--- config.mk ---
export PLATFORM = ihp-sg13g2
export DESIGN_NAME = piso_frame_controller
export DESIGN_NICKNAME = d
export VERILOG_FILES = /design/src/rtl/piso_frame_controller.sv
export SDC_FILE = /design/constraint.sdc
export NUM_CORES = 1
export LEC_CHECK = 0
export BUFFER_PORTS_ARGS = -buffer_cell sg13g2_buf_2
export CAP_MARGIN = 20
export CORE_ASPECT_RATIO = 1.2
export CORE_MARGIN = 22
export CORE_UTILIZATION = 47
export CTS_BUF_LIST = sg13g2_buf_8
export DETAILED_ROUTE_END_ITERATION = 12
export GPL_TIMING_DRIVEN = 0
export PLACE_DENSITY = 0.66
export REMOVE_ABC_BUFFERS = 1
export SYNTH_ARGS = -nofsm -noshare
export SYNTH_HDL_FRONTEND = slang
export SYNTH_SLANG_ARGS = --single-unit
--- constraint.sdc ---
create_clock -name clk -period 1.5 [get_ports clk]
set_input_delay 0.15 -clock clk [delete_from_list [all_inputs] [get_ports clk]]
set_output_delay 0.15 -clock clk [all_outputs]
set_load 0.03 [all_outputs]
--- src/rtl/piso_frame_controller.sv ---
// piso_frame_controller: burst/frame sequencer for the PISO tx path (valid/ready word intake, baud divider, line select).
// Build option: define PISO_TWO_STOP_EN for two stop-bit periods per frame; the default build sends one stop bit.
module piso_frame_controller #(
    parameter int WIDTH           = 8,
    parameter int CLK_FREQ_HZ     = 1_843_200,
    parameter int MIN_NUM_PACKETS = 1,
    parameter int MAX_NUM_PACKETS = 1000
) (
    input  logic             clk,
    input  logic             rst_n,
    input  logic             start,
    input  logic             abort,
    input  logic [1:0]       cfg_baud,
    input  logic             cfg_parity_en,
    input  logic [9:0]       cfg_num_packets,
    input  logic [WIDTH-1:0] data_in,
    input  logic             data_valid,
    output logic             data_ready,
    output logic             sr_load,
    output logic             sr_shift,
    output logic [1:0]       line_sel,
    output logic             parity_bit,
    output logic             bit_tick,
    output logic             busy,
    output logic             done
);

    localparam int DIV_9600   = CLK_FREQ_HZ / 9600;
    localparam int DIV_19200  = CLK_FREQ_HZ / 19200;
    localparam int DIV_38400  = CLK_FREQ_HZ / 38400;
    localparam int DIV_115200 = CLK_FREQ_HZ / 115200;
    localparam int DIV_W      = (DIV_9600 > 1) ? $clog2(DIV_9600) : 1;
    localparam int IDX_W      = (WIDTH > 1) ? $clog2(WIDTH) : 1;

    localparam logic [9:0] NUM_MIN = 10'(MIN_NUM_PACKETS);
    localparam logic [9:0] NUM_MAX = 10'(MAX_NUM_PACKETS);

    localparam logic [1:0] LINE_MARK   = 2'b00;
    localparam logic [1:0] LINE_START  = 2'b01;
    localparam logic [1:0] LINE_DATA   = 2'b10;
    localparam logic [1:0] LINE_PARITY = 2'b11;

    typedef enum logic [2:0] {
        ST_IDLE,
        ST_WAIT,
        ST_START,
        ST_DATA,
        ST_PARITY,
        ST_STOP
    } state_t;

    state_t state, state_nxt;

    logic [1:0]       baud_q;
    logic             parity_en_q;
    logic [9:0]       pkt_cnt;
    logic             abort_pending;
    logic [DIV_W-1:0] div_cnt;
    logic [DIV_W-1:0] div_max;
    logic [IDX_W-1:0] bit_idx;
`ifdef PISO_TWO_STOP_EN
    logic             stop_idx;
`endif

    logic in_frame;
    logic accept;
    logic abort_eff;
    logic last_stop;
    logic burst_end;

    function automatic logic [9:0] clamp_num(input logic [9:0] n);
        if (n < NUM_MIN)
            return NUM_MIN;
        else if (n > NUM_MAX)
            return NUM_MAX;
        else
            return n;
    endfunction

    always_comb begin
        div_max = '0;
        case (baud_q)
            2'b00:   div_max = DIV_W'(DIV_9600 - 1);
            2'b01:   div_max = DIV_W'(DIV_19200 - 1);
            2'b10:   div_max = DIV_W'(DIV_38400 - 1);
            default: div_max = DIV_W'(DIV_115200 - 1);
        endcase
    end

    // State register
    always_ff @(posedge clk) begin
        if (!rst_n)
            state <= ST_IDLE;
        else
            state <= state_nxt;
    end

    // Next-state logic
    always_comb begin
        state_nxt = state;
        case (state)
            ST_IDLE: begin
                if (start)
                    state_nxt = ST_WAIT;
            end
            ST_WAIT: begin
                if (accept)
                    state_nxt = ST_START;
                else if (abort_pending)
                    state_nxt = ST_IDLE;
            end
            ST_START: begin
                if (bit_tick)
                    state_nxt = ST_DATA;
            end
            ST_DATA: begin
                if (bit_tick && bit_idx == IDX_W'(WIDTH - 1))
                    state_nxt = parity_en_q ? ST_PARITY : ST_STOP;
            end
            ST_PARITY: begin
                if (bit_tick)
                    state_nxt = ST_STOP;
            end
            ST_STOP: begin
                if (last_stop)
                    state_nxt = burst_end ? ST_IDLE : ST_WAIT;
            end
            default: state_nxt = ST_IDLE;
        endcase
    end

    // Output logic; done and the busy drop share the final cycle of the burst
    always_comb begin
        in_frame   = 1'b0;
        data_ready = 1'b0;
        accept     = 1'b0;
        bit_tick   = 1'b0;
        sr_load    = 1'b0;
        sr_shift   = 1'b0;
        last_stop  = 1'b0;
        abort_eff  = abort_pending | abort;
        burst_end  = 1'b0;
        busy       = 1'b0;
        done       = 1'b0;
        line_sel   = LINE_MARK;

        in_frame   = (state == ST_START) || (state == ST_DATA) ||
                     (state == ST_PARITY) || (state == ST_STOP);
        data_ready = (state == ST_WAIT) && !abort_pending;
        accept     = data_ready && data_valid;
        sr_load    = accept;
        bit_tick   = in_frame && (div_cnt == div_max);
        sr_shift   = (state == ST_DATA) && bit_tick;
`ifdef PISO_TWO_STOP_EN
        last_stop  = (state == ST_STOP) && bit_tick && stop_idx;
`else
        last_stop  = (state == ST_STOP) && bit_tick;
`endif
        burst_end  = (last_stop && ((pkt_cnt == '0) || abort_eff)) ||
                     ((state == ST_WAIT) && abort_pending);
        done       = burst_end;
        busy       = (state != ST_IDLE) && !burst_end;

        case (state)
            ST_START:  line_sel = LINE_START;
            ST_DATA:   line_sel = LINE_DATA;
            ST_PARITY: line_sel = LINE_PARITY;
            default:   line_sel = LINE_MARK;
        endcase
    end

    always_ff @(posedge clk) begin
        if (!rst_n) begin
            baud_q        <= '0;
            parity_en_q   <= 1'b0;
            pkt_cnt       <= '0;
            abort_pending <= 1'b0;
            div_cnt       <= '0;
            bit_idx       <= '0;
            parity_bit    <= 1'b0;
        end else begin
            if (state == ST_IDLE && start) begin
                baud_q      <= cfg_baud;
                parity_en_q <= cfg_parity_en;
                pkt_cnt     <= clamp_num(cfg_num_packets);
            end else if (accept && pkt_cnt != '0) begin
                pkt_cnt     <= pkt_cnt - 10'd1;
            end

            if (accept)
                parity_bit <= ^data_in;

            if (state == ST_IDLE || state_nxt == ST_IDLE)
                abort_pending <= 1'b0;
            else if (busy && abort)
                abort_pending <= 1'b1;

            if (in_frame && !bit_tick)
                div_cnt <= div_cnt + DIV_W'(1);
            else
                div_cnt <= '0;

            if (state != ST_DATA)
                bit_idx <= '0;
            else if (bit_tick)
                bit_idx <= bit_idx + IDX_W'(1);
        end
    end

`ifdef PISO_TWO_STOP_EN
    always_ff @(posedge clk) begin
        if (!rst_n)
            stop_idx <= 1'b0;
        else if (state != ST_STOP)
            stop_idx <= 1'b0;
        else if (bit_tick)
            stop_idx <= ~stop_idx;
    end
`endif

endmodule

==> results.json, run 1 <==
{
  "cts_tree": "done",
  "grt-ovfl-total": 0,
  "finalSetupTns_ns": 0,
  "p_sw_uw": 446.0,
  "grt_pass1_wl_um": 10400,
  "die_y_um": 136.7,
  "max_stage_delay_ns": 0.22,
  "path_buf_inv": 1,
  "vias_per_cell": 5.462,
  "cts_root_buf": "buf_8",
  "syn_to_final_growth_pct": 25.58,
  "place_congestion": 0.5040,
  "slew_headroom_pct": 88.54,
  "cp_slowest_cell": "dfrbpq_1",
  "fin_crit_ns": 1.383,
  "diodes": 0,
  "num_vias": 1715,
  "total_power_uw": 2138,
  "hold_viol_final": 0,
  "grt_max_degree": 9,
  "crit_arrival_ns": 1.23,
  "coreArea_um2": 6967,
  "num_rows": 24,
  "power.leakage_uw": 0.1888,
  "cp_max_fo": 5,
  "nets": 339,
  "syn-cell-area_um2": 3362,
  "min_from": "cfg_baud[1]",
  "hold_class": "input port to flip-flop",
  "fmax_mhz": 723.2,
  "ios": 35,
  "fanout_violations": 0,
  "drt_iter0_markers": 80,
  "clockPowerShare_pct": 31.9,
  "die_w_um": 121.2,
  "worstPathCellList": "nor4_2 > nand3_1 > nand2b_1 > a21oi_1 > nor4_1 > buf_2",
  "p_per_area_nw_per_um2": 506.3,
  "ys_seq_area_share_pct": 42.26,
  "startpoint": "pkt_cnt[1]$_SDFFE_PN0P_",
  "netlist_instances": 231,
  "setup_viol_count_final": 0,
  "ys_warn_count": 1,
  "status": "finished, final reports clean",
  "cts_sinks": 29,
  "drc": 0,
  "synth.avg_cell_area_um2": 14.55,
  "htreeDepth": 3,
  "cts_made_buffers": 9,
  "drive_above_1_share_pct": 20.06,
  "ys_ff_latch": 29,
  "skew_ns": 0.002796,
  "dr.pass1.iters": 4,
  "wl_per_cell_um": 21.40,
  "critPathCaptureType": "primary output",
  "ctsHoldBuffers": 0,
  "swShare_pct": 20.86,
  "criticalPathCategory": "flip-flop to primary output",
  "drt-total-wl_um": 6720,
  "clk_path_buf_depth": 2,
  "worst_pin_slew_ns": 0.2874,
  "crit_family": "simple AND/OR/NAND/NOR gates",
  "finalCritPeriodShare_pct": 92.18,
  "grtUsageTotal_pct": 5.936,
  "dieArea_um2": 16560,
  "hold_slack_ns": 0.1574,
  "worstReg2RegStart": "pkt_cnt[1]$_SDFFE_PN0P_",
  "seqPwrFrac_pct": 53.4,
  "portBuffers": 34,
  "grt_pass1_vias": 1667,
  "max_cap_viol_count": 0,
  "start_util_pct": 48.26,
  "antenna_left": 0,
  "intPower_uw": 1691,
  "peakVddDrop_uv": 5537,
  "crit_required_ns": 1.35,
  "dp_hpwl_um": 5214,
  "n_tap_cell": 0,
  "antenna_found_initial": 0,
  "clk_pin_slew_ns": 0.02,
  "p_comb_share_pct": 14.7,
  "ys_types": 31,
  "worstSetupStartpointType": "flip-flop",
  "drv_slew": 0,
  "clock_latency_ns": 0.17
}
## per-layer routing
layer	global-route usage, %	wire (um)	share of wire (%)	up-vias
Metal5	0	0	0	-
Metal4	0.02980	193	2.9	0
Metal1	-	-	-	949
Metal3	7.510	2494	37	35
Metal2	17.61	4032	60	731
## synth_stat cells
cell type / count / area share [%]
nor2_1: 30 / 6.5
dfrbpq_1: 29 / 42
nand2_1: 20 / 4.3
xnor2_1: 18 / 7.8
o21ai_1: 17 / 4.6
a21oi_1: 12 / 3.2
nand2b_1: 12 / 3.2
nand3_1: 12 / 3.2
and2_1: 10 / 2.7
inv_1: 10 / 1.6
nor4_1: 10 / 3.2
nor3_1: 9 / 2.4
buf_1: 8 / 1.7
a221oi_1: 4 / 1.7
a22oi_1: 4 / 1.3
xor2_1: 4 / 1.7
or2_1: 3 / 0.81
mux2_1: 2 / 1.1
nand3b_1: 2 / 0.76
nand4_1: 2 / 0.65
nor2b_1: 2 / 0.54
nor4_2: 2 / 1.3
a21o_1: 1 / 0.38
a21oi_2: 1 / 0.43
buf_4: 1 / 0.43
inv_4: 1 / 0.32
nand2_2: 1 / 0.32
nor2_2: 1 / 0.32
nor3_2: 1 / 0.49
or3_1: 1 / 0.38
tiehi: 1 / 0.22
## layout make-up
class                   count  area (um^2)
fillers                   397         2745
flip-flops and latches     29         1421
inverters                  11        65.32
clock inverters             3        16.33
tie cells                  29        210.5
clock buffers               9        212.3
repair buffers             52        450.0
multi-input cells         181         1847
## sequential cells by signal, summed over array words and instances, names as in the netlist
register	count
abort_pending	1
baud_q	2
bit_idx	3
div_cnt	8
parity_bit	1
parity_en_q	1
pkt_cnt	10
state	3
## worst reg2reg max path, stage by stage, from the launching register on
cell and delay (ns):
dfrbpq_1 0.22, nor4_2 0.20, nand3_1 0.18, buf_1 0.13, a21oi_2 0.10, buf_1 0.18
nand2_1 0.09, o21ai_1 0.05, and2_1 0.10
## timing repair
action	in CTS	in global routing
gates cloned	0	0
setup endpoints to repair	6	18
pin swaps	2	1
resized for setup	2	9
setup buffers	4	2
## placed cells by master (no fill, tap or decap), types with 4 or more instances in the layout
master	Yosys	routed
a221oi_1	4	4
dfrbpq_1	29	29
tiehi	1	29
nand2b_1	12	12
buf_1	8	12
and2_1	10	10
a22oi_1	4	4
nor2_1	30	28
nor4_1	10	7
xor2_1	4	4
inv_1	10	13
buf_2	0	40
buf_8	0	9
nand2_1	20	19
a21oi_1	12	12
nand3_1	12	12
nor4_2	2	5
o21ai_1	17	17
nor3_1	9	8
xnor2_1	18	18
## kinds of logic after synthesis
kind of cell,Yosys count,share of synthesized area (%)
other,1,0.2159
XOR/XNOR,22,9.499
flip-flops,29,42.26
AO/OA/AOI/OAI,39,11.65
AND/OR/NAND/NOR,118,31.19
multiplexers,2,1.079
buffers and inverters,20,4.102
## per-stage QoR
step	std cells	utilization, %	instance area, um^2	setup slack [ns]
final	314	60.60	4222	0.1173
after CTS	312	59.61	4153	0.01170
after global placement	284	54.56	3801	-0.06253
after global routing	314	60.60	4222	-0.007547
after detailed placement	296	55.81	3888	-0.07096
after floorplan	250	-	3493	0.08256
## path summary, 6_finish.rpt
kind,to,slack [ns],depth (start not counted)
setup / recovery,done,0.12,6
hold / removal,baud_q[1]$_SDFFE_PN0P_,0.16,3
setup reg to reg,pkt_cnt[1]$_SDFFE_PN0P_,0.13,8
hold reg to reg,div_cnt[0]$_SDFF_PN0_,0.30,1
## power groups by stage
stage,logic (uW),clock network [uW],registers (uW)
floorplan,197,0,1150
global placement,275,0,1150
detailed placement,295,0,1150
CTS,308,696,1140
global route,349,723,1140
finish,315,682,1140
Note: power is estimated with default switching activity, not from simulation.
==> run 2, diff against run 1 <==
--- a/config.mk
+++ b/config.mk
@@ -16,4 +16,5 @@
 export PLACE_DENSITY = 0.66
 export REMOVE_ABC_BUFFERS = 1
+export SETUP_SLACK_MARGIN = 0.1
 export SYNTH_ARGS = -nofsm -noshare
 export SYNTH_HDL_FRONTEND = slang
==> constraint.sdc (replaced) <==
create_clock -name clk -period 1.5 [get_ports clk]
set_input_delay 0.3 -clock clk [delete_from_list [all_inputs] [get_ports clk]]
set_output_delay 0.3 -clock clk [all_outputs]
set_load 0.03 [all_outputs]
==> run 2 against run 1 <==
Design area grew 7.8%. Routed wire length up 7.5%. First-iteration DRC count up 5.0%. Setup slack got worse by 0.089 ns.
==> results.json, run 2 (same netlist as run 1, synthesis figures left out) <==
{
  "status": "finished, final reports clean",
  "num_rows": 24,
  "place_congestion": 0.5040,
  "worstSetupStartpointType": "flip-flop",
  "n_fill_cell": 380,
  "coreArea_um2": 6967,
  "grt_max_degree": 9,
  "drive_above_1_share_pct": 27.00,
  "syn_to_final_growth_pct": 35.40,
  "cts_made_buffers": 9,
  "drv_slew": 0,
  "grt_pass1_vias": 1748,
  "grt_pass1_wl_um": 11000,
  "ctsHoldBuffers": 0,
  "slew_headroom_pct": 91.27,
  "critPathCaptureType": "primary output",
  "hold_viol_final": 0,
  "power.leakage_uw": 0.1745,
  "clk_path_buf_depth": 2,
  "htreeDepth": 3,
  "portBuffers": 34,
  "cts_root_buf": "buf_8",
  "rsz0062_at_grt": "true",
  "start_util_pct": 48.26,
  "cts_sinks": 29,
  "max_stage_delay_ns": 0.19,
  "die_w_um": 121.2,
  "n_tap_cell": 0,
  "peakVddDrop_uv": 5560,
  "drt_iter0_markers": 84,
  "wl_per_cell_um": 21.44,
  "die_y_um": 136.7,
  "vias_per_cell": 5.404,
  "clk_pin_slew_ns": 0.02,
  "antenna_left": 0,
  "cp_max_fo": 3,
  "diodes": 0,
  "clock_latency_ns": 0.17,
  "worstPathCellList": "nor4_2 > nand3_1 > buf_4 > buf_1 > nand3b_1 > a21o_1 > nand3_1 > buf_2",
  "dieArea_um2": 16560,
  "layout_common_cells": "buf_2, tiehi, buf_1",
  "largest_register_ffs": 10,
  "ios": 35,
  "regMostFlops": "pkt_cnt",
  "setup_viol_count_final": 0,
  "hold_depth": 1,
  "dr.pass1.iters": 4,
  "drt-total-wl_um": 7225,
  "reg2reg_depth": 11,
  "grt-ovfl-total": 0,
  "reg_top3": "pkt_cnt x10, div_cnt x8",
  "crit_required_ns": 1.20,
  "finalCritPeriodShare_pct": 98.10,
  "max_cap_viol_count": 0,
  "antenna_found_initial": 0,
  "hold_class": "flip-flop to flip-flop",
  "crit_top_cell": "nand3_1",
  "final_common_cell": "buf_2",
  "nets": 362,
  "final_util_pct": 65.34,
  "crit_arrival_ns": 1.17,
  "drc": 0,
  "p_per_area_nw_per_um2": 481.1,
  "skew_ns": 0.003226,
  "worst_pin_slew_ns": 0.2189,
  "grtUsageTotal_pct": 6.267,
  "fanout_violations": 0,
  "criticalPathCategory": "flip-flop to primary output",
  "worst_slack_ns": 0.02848,
  "fin_crit_ns": 1.472,
  "place_ws_ns": -0.1199,
  "fmax_mhz": 679.6,
  "cts_tree": "done",
  "cp_slowest_cell": "nor4_2",
  "dp_hpwl_um": 5214,
  "num_vias": 1821
}
run 2: layer usage:
| metal | global-route usage (%) | share of wire (%) | routed length, um |
|---|---|---|---|
| Metal3 | 7.643 | 36 | 2592 |
| Metal4 | 0.02980 | 3.6 | 260 |
| Metal5 | 0 | 0 | 0 |
| Metal2 | 18.98 | 61 | 4372 |
run 2: final timing paths:
path / startpoint / endpoint / slack [ns]
max: pkt_cnt[7]$_SDFFE_PN0P_ / busy / 0.03
min: div_cnt[0]$_SDFF_PN0_ / div_cnt[0]$_SDFF_PN0_ / 0.30
max reg2reg: pkt_cnt[7]$_SDFFE_PN0P_ / pkt_cnt[1]$_SDFFE_PN0P_ / 0.16
min reg2reg: div_cnt[0]$_SDFF_PN0_ / div_cnt[0]$_SDFF_PN0_ / 0.30
run 2: stage by stage:
stage	setup TNS [ns]	hold slack [ns]	total power (uW)	cells	cell area (um^2)
floorplan	-0.06744	0.2696	1344	250	3493
global placement	-0.3424	0.2905	1429	284	3801
detailed placement	-0.3579	0.2980	1443	296	3888
CTS	0	0.3043	2168	325	4362
global route	-0.07427	0.3023	2272	337	4552
finish	0	0.3036	2190	337	4552
run 2: power by group:
group / internal, uW / switching, uW
registers: 1120 / 25.9
clock network: 445 / 235
logic: 169 / 198
total: 1730 / 459
run 2: layout make-up:
class / instances / area [um^2] / share of cell area [%]
Clock buffer: 9 / 212.3 / 4.663
Clock inverter: 3 / 16.33 / 0.3587
Inverter: 11 / 67.13 / 1.475
Multi-Input combinational cell: 181 / 1889 / 41.49
Sequential cell: 29 / 1442 / 31.69
Tie cell: 29 / 210.5 / 4.623
Timing Repair Buffer: 75 / 714.9 / 15.70
run 2: critical path, delay by kind of cell, from the launching register on:
family / cells / cell delay, ns
flops: 1 / 0.18
compound gates: 1 / 0.11
simple gates: 4 / 0.42
buf+inv: 3 / 0.29
run 2: repair_timing:
| item | 4_1_cts | 5_1_grt |
|---|---|---|
| endpoints found under the setup margin | 21 | 21 |
| setup buffers | 17 | 12 |
| hold endpoints to repair | 0 | 0 |
| gates resized for setup | 25 | 18 |
| pin swaps | 9 | 14 |
